The PDK used here is ASAP7 with modified .lib files: the timing, capacitance and power values were changed, while the .lef, .gds and wire RC files are unchanged. All results below are for the modified .lib, and differ from what the original PDK gives.

## config.mk

```make
export PLATFORM = asap7
export DESIGN_NAME = request_unit
export DESIGN_NICKNAME = d
export VERILOG_FILES = /design/src/rtl/cpu_types_pkg.sv /design/src/rtl/perf_counter.sv /design/src/rtl/request_unit.sv
export SDC_FILE = /design/constraint.sdc
export NUM_CORES = 1
export LEC_CHECK = 0
export BC_NLDM_LIB_FILES = /design/modified/asap7sc7p5t_AO_RVT_FF_nldm_211120.lib /design/modified/asap7sc7p5t_INVBUF_RVT_FF_nldm_220122.lib /design/modified/asap7sc7p5t_OA_RVT_FF_nldm_211120.lib /design/modified/asap7sc7p5t_SIMPLE_RVT_FF_nldm_211120.lib /design/modified/asap7sc7p5t_SEQ_RVT_FF_nldm_220123.lib
export BUFFER_PORTS_ARGS = -buffer_cell BUFx4_ASAP7_75t_R
export CAP_MARGIN = 0
export CORE_MARGIN = 1
export CORE_UTILIZATION = 30
export CORNER = BC
export CTS_CLUSTER_SIZE = 40
export DETAILED_ROUTE_END_ITERATION = 6
export GPL_ROUTABILITY_DRIVEN = 0
export SLEW_MARGIN = 0
export SYNTH_ARGS = -nofsm -noshare
export SYNTH_HDL_FRONTEND = slang
export SYNTH_HIERARCHICAL = 1
export SYNTH_MINIMUM_KEEP_SIZE = 0
export SYNTH_SLANG_ARGS = --single-unit
export TNS_END_PERCENT = 1
```

## constraint.sdc

```tcl
# times in ps, capacitances in fF
create_clock -name CLK -period 300 [get_ports CLK]
set_clock_uncertainty 20 [all_clocks]
set_input_delay 15 -clock CLK [delete_from_list [all_inputs] [get_ports CLK]]
set_output_delay 15 -clock CLK [all_outputs]
set_load 0.5 [all_outputs]
```

## src/rtl/cpu_types_pkg.sv

```systemverilog
// cpu_types_pkg: shared CPU datapath types for the request unit.
package cpu_types_pkg;
   typedef enum logic [1:0] {
      RUN  = 2'd0,
      DATA = 2'd1,
      HALT = 2'd2
   } reqstate_t;
endpackage

```

## src/rtl/perf_counter.sv

```systemverilog
// perf_counter: free-running event counter that wraps modulo 2^CNT_W.
module perf_counter #(
   parameter int CNT_W = 32
) (
   input  logic             CLK,
   input  logic             nRST,
   input  logic             inc,
   output logic [CNT_W-1:0] count
);
   always_ff @(posedge CLK or negedge nRST) begin
      if (!nRST) count <= '0;
      else if (inc) count <= count + CNT_W'(1);
   end
endmodule

```

## src/rtl/request_unit.sv

```systemverilog
// request_unit: sequences fetch, optional data access and PC advance per instruction.
module request_unit
   import cpu_types_pkg::*;
#(
   parameter int TIMEOUT_CYC = 255,
   parameter int CNT_W       = 32
) (
   input  logic             CLK,
   input  logic             nRST,
   input  logic             ihit,
   input  logic             dhit,
   input  logic             cu_dREN,
   input  logic             cu_dWEN,
   input  logic             cu_halt,
   output logic             imemREN,
   output logic             dmemREN,
   output logic             dmemWEN,
   output logic             pc_en,
   output logic             halt,
   output logic             err_timeout,
   output logic [CNT_W-1:0] instr_cnt,
   output logic [CNT_W-1:0] stall_cnt
);
   localparam int TW = $clog2(TIMEOUT_CYC + 1);

   reqstate_t state, next_state;
   logic          mem_op, issue_data, data_wait, instr_inc, stall_inc;
   logic [TW-1:0] tmo;

   assign mem_op     = cu_dREN || cu_dWEN;
   assign issue_data = (state == RUN) && ihit && !cu_halt && mem_op;
   assign data_wait  = (state == DATA) && !dhit;
   assign imemREN    = (state == RUN);

   always_comb begin
      next_state = state;
      pc_en      = 1'b0;
      instr_inc  = 1'b0;
      stall_inc  = 1'b0;
      if (state == RUN) begin
         stall_inc = !ihit;
         if (ihit) begin
            next_state = cu_halt ? HALT : mem_op ? DATA : RUN;
            pc_en      = !cu_halt && !mem_op;
            instr_inc  = cu_halt || !mem_op;
         end
      end else if (state == DATA) begin
         next_state = dhit ? RUN : DATA;
         pc_en      = dhit;
         instr_inc  = dhit;
         stall_inc  = !dhit;
      end
   end

   always_ff @(posedge CLK or negedge nRST) begin
      if (!nRST) begin
         state       <= RUN;
         dmemREN     <= 1'b0;
         dmemWEN     <= 1'b0;
         halt        <= 1'b0;
         err_timeout <= 1'b0;
         tmo         <= '0;
      end else begin
         state <= next_state;
         halt  <= (next_state == HALT);
         if (issue_data) begin
            dmemWEN <= cu_dWEN;
            dmemREN <= cu_dREN && !cu_dWEN;
            tmo     <= '0;
         end else if ((state == DATA) && dhit) begin
            dmemWEN <= 1'b0;
            dmemREN <= 1'b0;
         end else if (data_wait && (tmo != TW'(TIMEOUT_CYC))) begin
            tmo <= tmo + TW'(1);
         end
         // err latches on the wait that carries tmo up to the limit
         if (data_wait && (tmo >= TW'(TIMEOUT_CYC - 1))) err_timeout <= 1'b1;
      end
   end

   perf_counter #(.CNT_W(CNT_W)) u_instr_cnt (
      .CLK   (CLK),
      .nRST  (nRST),
      .inc   (instr_inc),
      .count (instr_cnt)
   );

   perf_counter #(.CNT_W(CNT_W)) u_stall_cnt (
      .CLK   (CLK),
      .nRST  (nRST),
      .inc   (stall_inc),
      .count (stall_cnt)
   );
endmodule

```

## asap7_excerpts/config.mk

```make
# Some lines of asap7/config.mk
# A value set with ?= is a default, which the design's own settings replace.
export DONT_USE_CELLS          = *x1p*_ASAP7* *xp*_ASAP7*
export DONT_USE_CELLS          += SDF* ICG*
export IO_PLACER_H             ?= M4
export IO_PLACER_V             ?= M5
export MIN_ROUTING_LAYER       ?= M2
export MIN_CLK_ROUTING_LAYER   ?= M4
export MAX_ROUTING_LAYER       ?= M7
```

## asap7_excerpts/tech.lef

```lef
# Some lines of asap7/lef/asap7_tech_1x_201209.lef
LAYER M1
  TYPE ROUTING ;
  DIRECTION VERTICAL ;
  PITCH 0.036 ;
  WIDTH 0.018 ;
END M1
LAYER M2
  TYPE ROUTING ;
  DIRECTION HORIZONTAL ;
  WIDTH 0.018 ;
  PITCH 0.045 0.036 ;
END M2
LAYER M3
  TYPE ROUTING ;
  DIRECTION VERTICAL ;
  PITCH 0.036 ;
  WIDTH 0.018 ;
END M3
LAYER M4
  TYPE ROUTING ;
  DIRECTION HORIZONTAL ;
  PITCH 0.048 ;
  WIDTH 0.024 ;
END M4
LAYER M5
  TYPE ROUTING ;
  DIRECTION VERTICAL ;
  PITCH 0.048 ;
  WIDTH 0.024 ;
END M5
LAYER M6
  TYPE ROUTING ;
  DIRECTION HORIZONTAL ;
  PITCH 0.064 ;
  WIDTH 0.032 ;
END M6
LAYER M7
  TYPE ROUTING ;
  DIRECTION VERTICAL ;
  PITCH 0.064 ;
  WIDTH 0.032 ;
  TYPE ROUTING ;
  DIRECTION VERTICAL ;
END M7
# Some lines of asap7/lef/asap7sc7p5t_28_R_1x_220121a.lef
SITE asap7sc7p5t
  CLASS CORE ;
  SIZE 0.054 BY 0.270 ;
END asap7sc7p5t
```

## asap7_excerpts/setRC.tcl

```tcl
# Some lines of asap7/setRC.tcl
# kohm/um and fF/um, for estimates until the routed wires are extracted.
set_layer_rc -layer M2 -resistance 4.62311E-02 -capacitance 1.84542E-01
set_layer_rc -layer M3 -resistance 3.63251E-02 -capacitance 1.53955E-01
set_layer_rc -layer M4 -resistance 2.03083E-02 -capacitance 1.89434E-01
set_layer_rc -layer M5 -resistance 1.93005E-02 -capacitance 1.71593E-01
set_layer_rc -layer M6 -resistance 1.18619E-02 -capacitance 1.76146E-01
set_layer_rc -layer M7 -resistance 1.25311E-02 -capacitance 1.47030E-01
set_wire_rc -signal -resistance 3.23151E-02 -capacitance 1.73323E-01
set_wire_rc -clock -resistance 5.13971E-02 -capacitance 1.44549E-01
```

## asap7_excerpts/modified/cells.lib

```liberty
/* modified .lib: these are not the original PDK's values */
/* Excerpt of the modified library that the flow read. It holds, for a selection of cell families,
   the type with the most total area after synthesis. It also covers part of the worst setup path
   after layout. Delay tables are given for some arcs of that path, cut to the rows and columns near
   its slews and loads. Further tables are examples, with their first few index points only. All
   files have the units and conditions of the first. Everything else is left out. */
/* /design/modified/asap7sc7p5t_AO_RVT_FF_nldm_211120.lib (modified) */
library (asap7sc7p5t_AO_RVT_FF_nldm_211120) {
  delay_model : table_lookup;
  capacitive_load_unit (1,ff);
  leakage_power_unit : "1pW";
  time_unit : "1ps";
  voltage_unit : "1V";
  nom_voltage : 0.77;
  lu_table_template (delay_template_7x7_x1) {
    variable_1 : input_net_transition;
    variable_2 : total_output_net_capacitance;
  }
  cell (AO21x1_ASAP7_75t_R) {
    area : 0.08748;
    leakage_power () {
      value : 52.4897;
    }
    pin (Y) {
      direction : output;
      function : "(A1 * A2) + (B)";
      timing () {
        related_pin : "A1";
        timing_sense : positive_unate;
        timing_type : combinational;
        cell_rise (delay_template_7x7_x1) {
          index_1 ("5, 10, 20");
          index_2 ("0.72, 1.44");
          values ( \
            "16.8585, 19.9686", \
            "18.0589, 21.174", \
            "20.0464, 23.2185" \
          );
        }
      }
    }
    pin (A1) {
      direction : input;
      capacitance : 0.514607;
      rise_capacitance : 0.514607;
      fall_capacitance : 0.507626;
    }
    pin (A2) {
      direction : input;
      capacitance : 0.526364;
      rise_capacitance : 0.526364;
      fall_capacitance : 0.526221;
    }
    pin (B) {
      direction : input;
      capacitance : 0.526604;
      rise_capacitance : 0.520259;
      fall_capacitance : 0.526604;
    }
  }
}
/* /design/modified/asap7sc7p5t_INVBUF_RVT_FF_nldm_220122.lib (modified) */
library (asap7sc7p5t_INVBUF_RVT_FF_nldm_211120) {
  lu_table_template (delay_template_7x7_x1) {
    variable_1 : input_net_transition;
    variable_2 : total_output_net_capacitance;
  }
  cell (BUFx2_ASAP7_75t_R) {
    area : 0.0729;
    leakage_power () {
      value : 44.3591;
    }
    pin (Y) {
      direction : output;
      function : "A";
    }
    pin (A) {
      direction : input;
      capacitance : 0.450093;
      rise_capacitance : 0.450093;
      fall_capacitance : 0.449831;
    }
  }
  cell (BUFx3_ASAP7_75t_R) {
    area : 0.08748;
    pin (Y) {
      direction : output;
      function : "A";
      timing () {
        related_pin : "A";
        timing_sense : positive_unate;
        timing_type : combinational;
        cell_fall (delay_template_7x7_x1) {
          index_1 ("5, 10, 20");
          index_2 ("5.76, 11.52, 23.04");
          values ( \
            "14.0268, 18.1048, 25.8196", \
            "15.3938, 19.4735, 27.1999", \
            "18.0166, 22.1071, 29.8273" \
          );
        }
      }
    }
    pin (A) {
      direction : input;
      capacitance : 0.54094;
      rise_capacitance : 0.540825;
      fall_capacitance : 0.54094;
    }
  }
  cell (INVx1_ASAP7_75t_R) {
    area : 0.04374;
    leakage_power () {
      value : 12.3942;
    }
    pin (Y) {
      direction : output;
      function : "!A";
    }
    pin (A) {
      direction : input;
      capacitance : 0.567484;
      rise_capacitance : 0.567453;
      fall_capacitance : 0.567484;
    }
  }
  cell (INVx2_ASAP7_75t_R) {
    area : 0.05832;
    pin (Y) {
      direction : output;
      function : "!A";
      timing () {
        related_pin : "A";
        timing_sense : negative_unate;
        timing_type : combinational;
        cell_fall (delay_template_7x7_x1) {
          index_1 ("20, 40");
          index_2 ("2.88, 5.76");
          values ( \
            "14.4731, 20.802", \
            "18.5629, 27.0133" \
          );
        }
      }
    }
    pin (A) {
      direction : input;
      capacitance : 1.09597;
      rise_capacitance : 1.09518;
      fall_capacitance : 1.09597;
    }
  }
}
/* /design/modified/asap7sc7p5t_OA_RVT_FF_nldm_211120.lib (modified) */
library (asap7sc7p5t_OA_RVT_FF_nldm_211120) {
  lu_table_template (delay_template_7x7_x1) {
    variable_1 : input_net_transition;
    variable_2 : total_output_net_capacitance;
  }
  cell (OAI21x1_ASAP7_75t_R) {
    area : 0.11664;
    leakage_power () {
      value : 55.8605;
    }
    pin (Y) {
      direction : output;
      function : "(!A1 * !A2) + (!B)";
      timing () {
        related_pin : "A1";
        timing_sense : negative_unate;
        timing_type : combinational;
        cell_rise (delay_template_7x7_x1) {
          index_1 ("5, 10");
          index_2 ("0.72, 1.44");
          values ( \
            "11.6649, 14.5963", \
            "13.9682, 16.8536" \
          );
        }
      }
    }
    pin (A1) {
      direction : input;
      capacitance : 1.01615;
      rise_capacitance : 1.01615;
      fall_capacitance : 1.00443;
    }
    pin (A2) {
      direction : input;
      capacitance : 0.884714;
      rise_capacitance : 0.88364;
      fall_capacitance : 0.884714;
    }
    pin (B) {
      direction : input;
      capacitance : 1.13069;
      rise_capacitance : 1.13018;
      fall_capacitance : 1.13069;
    }
  }
}
/* /design/modified/asap7sc7p5t_SIMPLE_RVT_FF_nldm_211120.lib (modified) */
library (asap7sc7p5t_SIMPLE_RVT_FF_nldm_250407) {
  lu_table_template (delay_template_7x7) {
    variable_1 : input_net_transition;
    variable_2 : total_output_net_capacitance;
  }
  power_lut_template (power_template_7x7) {
    variable_1 : input_transition_time;
    variable_2 : total_output_net_capacitance;
  }
  cell (AND3x1_ASAP7_75t_R) {
    area : 0.08748;
    cell_leakage_power : 43.2031;
    leakage_power () {
      value : 43.2031;
    }
    pin (Y) {
      direction : output;
      function : "(A * B * C)";
      timing () {
        related_pin : "A";
        timing_sense : positive_unate;
        timing_type : combinational;
        cell_rise (delay_template_7x7) {
          index_1 ("5, 10");
          index_2 ("0.72, 1.44, 2.88");
          values ( \
            "22.6085, 26.283, 32.5573", \
            "24.4109, 28.0649, 34.3296" \
          );
        }
      }
    }
    pin (A) {
      direction : input;
      capacitance : 0.607589;
      rise_capacitance : 0.606752;
      fall_capacitance : 0.607589;
    }
    pin (B) {
      direction : input;
      capacitance : 0.569576;
      rise_capacitance : 0.569576;
      fall_capacitance : 0.559187;
    }
    pin (C) {
      direction : input;
      capacitance : 0.600238;
      rise_capacitance : 0.600238;
      fall_capacitance : 0.589135;
    }
  }
  cell (NAND2x1_ASAP7_75t_R) {
    area : 0.08748;
    cell_leakage_power : 29.2091;
    leakage_power () {
      value : 29.2091;
    }
    pin (Y) {
      direction : output;
      function : "(!A) + (!B)";
    }
    pin (A) {
      direction : input;
      capacitance : 1.17609;
      rise_capacitance : 1.17609;
      fall_capacitance : 1.13939;
    }
    pin (B) {
      direction : input;
      capacitance : 1.1778;
      rise_capacitance : 1.17604;
      fall_capacitance : 1.1778;
    }
  }
  cell (NAND2x2_ASAP7_75t_R) {
    area : 0.1458;
    pin (Y) {
      direction : output;
      function : "(!A) + (!B)";
      timing () {
        related_pin : "A";
        timing_sense : negative_unate;
        timing_type : combinational;
        cell_rise (delay_template_7x7) {
          index_1 ("10, 20, 40");
          index_2 ("2.88, 5.76");
          values ( \
            "12.4026, 16.6987", \
            "15.9738, 20.4559", \
            "21.2574, 27.1021" \
          );
        }
      }
    }
    pin (A) {
      direction : input;
      capacitance : 2.28801;
      rise_capacitance : 2.28801;
      fall_capacitance : 2.21945;
    }
    pin (B) {
      direction : input;
      capacitance : 2.42172;
      rise_capacitance : 2.41757;
      fall_capacitance : 2.42172;
    }
  }
  cell (NOR2x1_ASAP7_75t_R) {
    area : 0.08748;
    cell_leakage_power : 24.7714;
    leakage_power () {
      value : 24.7714;
    }
    pin (Y) {
      direction : output;
      function : "(!A * !B)";
      timing () {
        related_pin : "A";
        timing_sense : negative_unate;
        timing_type : combinational;
        cell_rise (delay_template_7x7) {
          index_1 ("5, 10");
          index_2 ("0.72, 1.44");
          values ( \
            "6.31528, 8.07355", \
            "7.44964, 9.26403" \
          );
        }
      }
    }
    pin (A) {
      direction : input;
      capacitance : 1.13302;
      rise_capacitance : 1.09486;
      fall_capacitance : 1.13302;
    }
    pin (B) {
      direction : input;
      capacitance : 1.14836;
      rise_capacitance : 1.14836;
      fall_capacitance : 1.14632;
    }
  }
  cell (OR4x1_ASAP7_75t_R) {
    area : 0.10206;
    cell_leakage_power : 33.4621;
    leakage_power () {
      value : 33.4621;
    }
    pin (Y) {
      direction : output;
      function : "(A) + (B) + (C) + (D)";
      internal_power () {
        related_pin : "D";
        rise_power (power_template_7x7) {
          index_1 ("5, 10, 20");
          index_2 ("0.72, 1.44");
          values ( \
            "0.315411, 0.325681", \
            "0.312679, 0.323118", \
            "0.309189, 0.3165" \
          );
        }
      }
    }
    pin (A) {
      direction : input;
      capacitance : 0.716054;
      rise_capacitance : 0.716054;
      fall_capacitance : 0.714364;
    }
    pin (B) {
      direction : input;
      capacitance : 0.668873;
      rise_capacitance : 0.656337;
      fall_capacitance : 0.668873;
    }
    pin (C) {
      direction : input;
      capacitance : 0.667444;
      rise_capacitance : 0.653636;
      fall_capacitance : 0.667444;
    }
    pin (D) {
      direction : input;
      capacitance : 0.687183;
      rise_capacitance : 0.67217;
      fall_capacitance : 0.687183;
    }
  }
  cell (OR5x1_ASAP7_75t_R) {
    area : 0.11664;
    pin (Y) {
      direction : output;
      function : "(A) + (B) + (C) + (D) + (E)";
      timing () {
        related_pin : "D";
        timing_sense : positive_unate;
        timing_type : combinational;
        cell_fall (delay_template_7x7) {
          index_1 ("5, 10, 20");
          index_2 ("0.72, 1.44");
          values ( \
            "40.32, 44.4473", \
            "41.5334, 45.663", \
            "43.6827, 47.8122" \
          );
        }
      }
    }
    pin (A) {
      direction : input;
      capacitance : 0.618401;
      rise_capacitance : 0.618401;
      fall_capacitance : 0.616325;
    }
    pin (B) {
      direction : input;
      capacitance : 0.569501;
      rise_capacitance : 0.557082;
      fall_capacitance : 0.569501;
    }
    pin (C) {
      direction : input;
      capacitance : 0.567317;
      rise_capacitance : 0.554294;
      fall_capacitance : 0.567317;
    }
    pin (D) {
      direction : input;
      capacitance : 0.567759;
      rise_capacitance : 0.553725;
      fall_capacitance : 0.567759;
    }
    pin (E) {
      direction : input;
      capacitance : 0.612197;
      rise_capacitance : 0.59727;
      fall_capacitance : 0.612197;
    }
  }
  cell (TIEHIx1_ASAP7_75t_R) {
    area : 0.04374;
    cell_leakage_power : 0.518908;
    leakage_power () {
      value : 0.518908;
    }
    pin (H) {
      direction : output;
      function : "1";
    }
  }
  cell (XNOR2x2_ASAP7_75t_R) {
    area : 0.16038;
    cell_leakage_power : 72.5516;
    leakage_power () {
      value : 72.5516;
    }
    pin (Y) {
      direction : output;
      function : "(A * B) + (!A * !B)";
      timing () {
        related_pin : "B";
        timing_sense : non_unate;
        timing_type : combinational;
        cell_rise (delay_template_7x7) {
          index_1 ("10, 20, 40");
          index_2 ("1.44, 2.88");
          values ( \
            "21.9655, 24.2542", \
            "24.6261, 26.9135", \
            "28.2638, 30.5535" \
          );
        }
      }
      internal_power () {
        related_pin : "B";
        rise_power (power_template_7x7) {
          index_1 ("5, 10");
          index_2 ("1.44, 2.88, 5.76");
          values ( \
            "1.0122, 1.02817, 1.04173", \
            "1.00253, 1.01754, 1.03193" \
          );
        }
      }
    }
    pin (A) {
      direction : input;
      capacitance : 0.995661;
      rise_capacitance : 0.989764;
      fall_capacitance : 0.995661;
    }
    pin (B) {
      direction : input;
      capacitance : 0.933193;
      rise_capacitance : 0.933193;
      fall_capacitance : 0.84476;
    }
  }
}
/* /design/modified/asap7sc7p5t_SEQ_RVT_FF_nldm_220123.lib (modified) */
library (asap7sc7p5t_SEQ_RVT_FF_nldm_220123) {
  lu_table_template (delay_template_7x7) {
    variable_1 : input_net_transition;
    variable_2 : total_output_net_capacitance;
  }
  power_lut_template (passive_power_template_7x1) {
    variable_1 : input_transition_time;
  }
  cell (DFFASRHQNx1_ASAP7_75t_R) {
    area : 0.37908;
    leakage_power () {
      value : 137.283;
    }
    pin (QN) {
      direction : output;
      function : "IQN";
      timing () {
        related_pin : "CLK";
        timing_sense : non_unate;
        timing_type : rising_edge;
        cell_rise (delay_template_7x7) {
          index_1 ("10, 20");
          index_2 ("2.88, 5.76");
          values ( \
            "47.8334, 57.5094", \
            "50.5411, 60.2201" \
          );
        }
      }
    }
    pin (CLK) {
      direction : input;
      capacitance : 0.518247;
      rise_capacitance : 0.518247;
      fall_capacitance : 0.518047;
      internal_power () {
        when : "(!D * !RESETN * !SETN * !QN)";
        rise_power (passive_power_template_7x1) {
          index_1 ("5, 10, 20");
          values ( \
            "0.20739, 0.204389, 0.201483" \
          );
        }
      }
    }
    pin (D) {
      direction : input;
      capacitance : 0.642132;
      rise_capacitance : 0.642132;
      fall_capacitance : 0.639126;
    }
    pin (RESETN) {
      direction : input;
      capacitance : 0.826996;
      rise_capacitance : 0.826996;
      fall_capacitance : 0.824312;
    }
    pin (SETN) {
      direction : input;
      capacitance : 1.19939;
      rise_capacitance : 1.19697;
      fall_capacitance : 1.19939;
    }
    ff (IQN,IQNN) {
      clear : "!SETN";
      clocked_on : "CLK";
      next_state : "!D";
      preset : "!RESETN";
    }
  }
}
```

Results with the modified .lib:
# Cells and area after synthesis, for the excerpt's cell types
[synth_cell_usage] cell_type="DFFASRHQNx1" count=78 area_um2=29.568
[synth_cell_usage] cell_type="XNOR2x2" count=44 area_um2=7.057
[synth_cell_usage] cell_type="OR4x1" count=58 area_um2=5.919
[synth_cell_usage] cell_type="INVx1" count=75 area_um2=3.280
[synth_cell_usage] cell_type="OR5x1" count=20 area_um2=2.333
[synth_cell_usage] cell_type="BUFx2" count=19 area_um2=1.385
[synth_cell_usage] cell_type="OAI21x1" count=11 area_um2=1.283
[synth_cell_usage] cell_type="NOR2x1" count=14 area_um2=1.225
[synth_cell_usage] cell_type="AO21x1" count=8 area_um2=0.700
[synth_cell_usage] cell_type="AND3x1" count=7 area_um2=0.612
[synth_cell_usage] cell_type="BUFx3" count=7 area_um2=0.612
[synth_cell_usage] cell_type="NAND2x1" count=4 area_um2=0.350
[synth_cell_usage] cell_type="TIEHIx1" count=3 area_um2=0.131
[synth_cell_usage] cell_type="types not in the excerpt (13)" count=88 area_um2=9.127
[synth_cell_usage] cell_type="all cells" count=436 area_um2=63.583

# Worst setup path after layout, arc by arc
# Extracted parasitics: loads include the wires, and delays are computed at the effective capacitance, not at the whole load.
[layout_path_start] path_type="register -> register" launch_clock_arrival_ps=38.2
[layout_path_arcs] cell_type="DFFASRHQNx1" pins="CLK->QN" edge_in_out="rise->rise" input_wire_delay_ps=0.0 input_transition_ps=14.9 fanout=4 output_load_fF=4.25 arc_delay_ps=53.6
[layout_path_arcs] cell_type="INVx2" pins="A->Y" edge_in_out="rise->fall" input_wire_delay_ps=0.3 input_transition_ps=36.5 fanout=5 output_load_fF=3.65 arc_delay_ps=19.9
[layout_path_arcs] cell_type="OR3x2" pins="C->Y" edge_in_out="fall->fall" input_wire_delay_ps=0.2 input_transition_ps=25.7 fanout=2 output_load_fF=2.84 arc_delay_ps=39.8
[layout_path_arcs] cell_type="NAND2x2" pins="A->Y" edge_in_out="fall->rise" input_wire_delay_ps=0.2 input_transition_ps=18.2 fanout=3 output_load_fF=3.82 arc_delay_ps=16.5
[layout_path_arcs] cell_type="INVx3" pins="A->Y" edge_in_out="rise->fall" input_wire_delay_ps=0.8 input_transition_ps=20.5 fanout=2 output_load_fF=1.42 arc_delay_ps=8.9
[layout_path_arcs] cell_type="BUFx3" pins="A->Y" edge_in_out="fall->fall" input_wire_delay_ps=0.1 input_transition_ps=10.4 fanout=7 output_load_fF=6.62 arc_delay_ps=15.9
[layout_path_arcs] cell_type="OR4x1" pins="D->Y" edge_in_out="fall->fall" input_wire_delay_ps=0.5 input_transition_ps=12.7 fanout=2 output_load_fF=1.53 arc_delay_ps=38.7
[layout_path_arcs] cell_type="OR5x1" pins="D->Y" edge_in_out="fall->fall" input_wire_delay_ps=0.1 input_transition_ps=18.7 fanout=1 output_load_fF=1.01 arc_delay_ps=45.0
[layout_path_arcs] cell_type="XNOR2x2" pins="B->Y" edge_in_out="fall->rise" input_wire_delay_ps=0.1 input_transition_ps=16.9 fanout=1 output_load_fF=0.76 arc_delay_ps=22.7
[layout_path_end] t_arrival_ps=301.6 required_time_ps=305.6 path_slack_ps=4.0

Results with the modified .lib:
==> out/qor.txt <==
WP data required = 306 ps
largest area contributor in the netlist = DFFASRHQNx1
Die W = 16.56 um
site row count = 53
fmax = 3379 MHz
Slew HR = 58.95%
hold crit path type = in -> reg
Final period util = 98.65%
Root Buffer = BUFx4
share of layout cells above drive strength 1 = 34.10%
internal power = 610.4 uW
clk buf depth = 2
DRC Markers = 0
Slowest Stage Delay on Critical Path = 54 ps
kind of critical path = reg -> reg
Post-Syn Instances = 436
Area growth, synth to finish = 26.49%
PwrDens = 12240 nW/um2
largest net degree at the start of global routing = 79
Critical Path Slowest Stage Cell = DFFASRHQNx1
Cell Chain, Critical Path = INVx2, OR3x2, NAND2x2, INVx3, BUFx3, OR4x1, OR5x1, XNOR2x2
most frequent cells in the layout = BUFx4 (85), DFFASRHQNx1 (78), TIEHIx1 (78)
M2 GRT Util = 13.90%
total vias in the final route = 4640
sw power = 374.1 uW
CP Launch Point = state[1]
Max-Cap Viols = 0
vias in the first global route = 4417
Hold Fails Final Rpt = 0
I/O pin total = 77
first drt pass iteration count = 4
Die Y = 16.56 um
Net Sw Frac = 38.00%
status = complete, no violations
YS warnings = 34
area fraction of the dominant cell type after synthesis = 46.50%
post-synthesis instance area = 63.58 um2
Placed Area = 77.29 um2
number of distinct library cells after synthesis = 26
# H-tree levels = 3
leakage power = 24.36 nW
M3 Usage GRT = 12.19%
CP endpoint kind = flop
Antenna diodes = 0
clock latency on the worst-skew pair = 40 ps
final wirelength = 1364 um
routed length on M2 = 535 um
Avg Cell Area, Syn = 0.1458 um2
Final Max Tran Viols = 0
worst reg2reg path startpoint = state[1]
Post-DRT Antenna Nets = 0
wire per inst = 1.913 um
min cycle time layout = 296.0 ps
port buffer count = 76
hold_sp = ihit
worst path bufs/invs = 3
GRT Residual Overflow = 0
async set-reset flop share out of synthesis = 100.0%
Tot Pwr = 984.5 uW
initial core utilization = 30.59%
Crit Path Max Fanout = 7
clock share of power = 28.6%
GRT busiest layer = M2
Final setup viols = 0
clock buffer count from CTS = 9
Largest delay share family, worst path = simple AND/OR/NAND/NOR gates
Yosys reg bits = 78
Final HPWL DP = 1041 um
GR Util M4 = 2.420%
most common cell after layout, fill and taps aside = BUFx4
M4 Routed Length = 118 um
Primary FF master, synth = DFFASRHQNx1
crit path launch type = flop
top cells by area, synth = DFFASRHQNx1 (47%), XNOR2x2 (11%), OR4x1 (9.3%)
Peak VDD IR = 3.449 mV
number of vias per cell = 6.508
transition time at the pin with the least slew margin = 131.4 ps
Sink Count = 78
Nets = 611
combinational power share = 36.7%
Iteration-0 DRC Markers = 113
Die ar. = 274.2 um2
final core occ = 38.69%
sequential-to-total area share from yosys stat = 46.50%
CORE AREA = 207.9 um2
Design Area, Final = 80.42 um2
clk slew on worst S/H paths = 16 ps
RSZ-0062 raised after global routing = true
first-pass GRT wire length = 2213 um
CTS tree = done
Worst EP arrival = 302 ps
Reg power frac = 34.7%
gr usage total = 6.123%
M3 WL post-DR = 677 um
cell type report:
type / instances / area [um2]
flip-flops and latches: 78 / 29.57
inverters: 75 / 3.353
clock inverters: 2 / 0.2041
tie cells: 78 / 3.412
clock buffers: 12 / 1.648
multi-input cells: 251 / 28.36
repair buffers: 111 / 10.79
well taps: 106 / 3.091
fillers: 1002 / 127.4
metrics by stage:
| stage | std cells | hold slack, ps | TNS [ps] | worst slack (ps) |
|---|---|---|---|---|
| global route | 713 | 1.693 | -8.423 | -2.263 |
| floorplan | 511 | -21.90 | -2.174 | -1.121 |
| CTS | 710 | 0.2383 | 0 | 4.828 |
| global placement | 684 | 10.55 | 0 | 10.28 |
| detailed placement | 684 | 10.83 | 0 | 6.937 |
| finish | 713 | 2.173 | 0 | 4.048 |
power groups by stage:
stage               sequential (mW)  clock, mW  combinational, mW
finish                        0.341      0.282              0.361
global route                  0.349      0.299              0.381
CTS                           0.341      0.289              0.364
detailed placement            0.346          0              0.355
global placement              0.344          0              0.351
floorplan                     0.315          0              0.266
what timing repair did:
action                                  CTS  global route
hold endpoints to repair                 82             3
setup buffers                             0             2
hold buffers                             12             1
endpoints found under the setup margin    0             8
kinds of logic (layout without fill, tap and decap cells):
kind of cell,count (synthesis),count (layout),share of synthesized area (%)
AO/OA/AOI/OAI,32,32,5.457
XOR/XNOR,52,52,13.30
buffers and inverters,104,200,8.989
flip-flops,78,78,46.50
other,3,78,0.2064
AND/OR/NAND/NOR,167,167,25.54
synthesized netlist by cell type (6+ instances only):
library cell,n
OAI21x1,11
BUFx2,19
NOR2x1,14
BUFx3,7
AND3x1,7
OR5x1,20
OA21x2,6
AO21x1,8
OR4x1,58
XNOR2x2,44
OR2x2,14
INVx1,75
DFFASRHQNx1,78
OR3x1,41
XNOR2x1,8
state kept, by name, indices dropped and copies added, names as in the netlist:
signal / count
dmemREN: 1
dmemWEN: 1
state: 2
u_instr_cnt/count: 32
err_timeout: 1
halt: 1
u_stall_cnt/count: 32
tmo: 8
final timing paths:
path	end	slack (ps)	cells past startpoint
hold reg to reg	err_timeout	18	1
min in group asynchronous	u_stall_cnt/count[13]	6	6
setup reg to reg	u_stall_cnt/count[30]	4	8
max in group asynchronous	u_instr_cnt/count[11]	209	6
hold / removal	u_stall_cnt/count[0]	2	4
setup / recovery	u_stall_cnt/count[30]	4	8
layer usage:
layer / vias to the layer above / part of all wire (%)
M7: - / 0
M6: 0 / 0
M5: 0 / 2.4
M4: 43 / 8.7
M3: 246 / 50
M2: 2632 / 39
M1: 1719 / -
tightest hold or removal path: cells and delay by family:
kind / cells / cell delay, ps
AND/OR/NAND/NOR: 2 / 27
XOR/XNOR: 1 / 19
buffers and inverters: 1 / 13
Power figures use the tool's default switching activity.
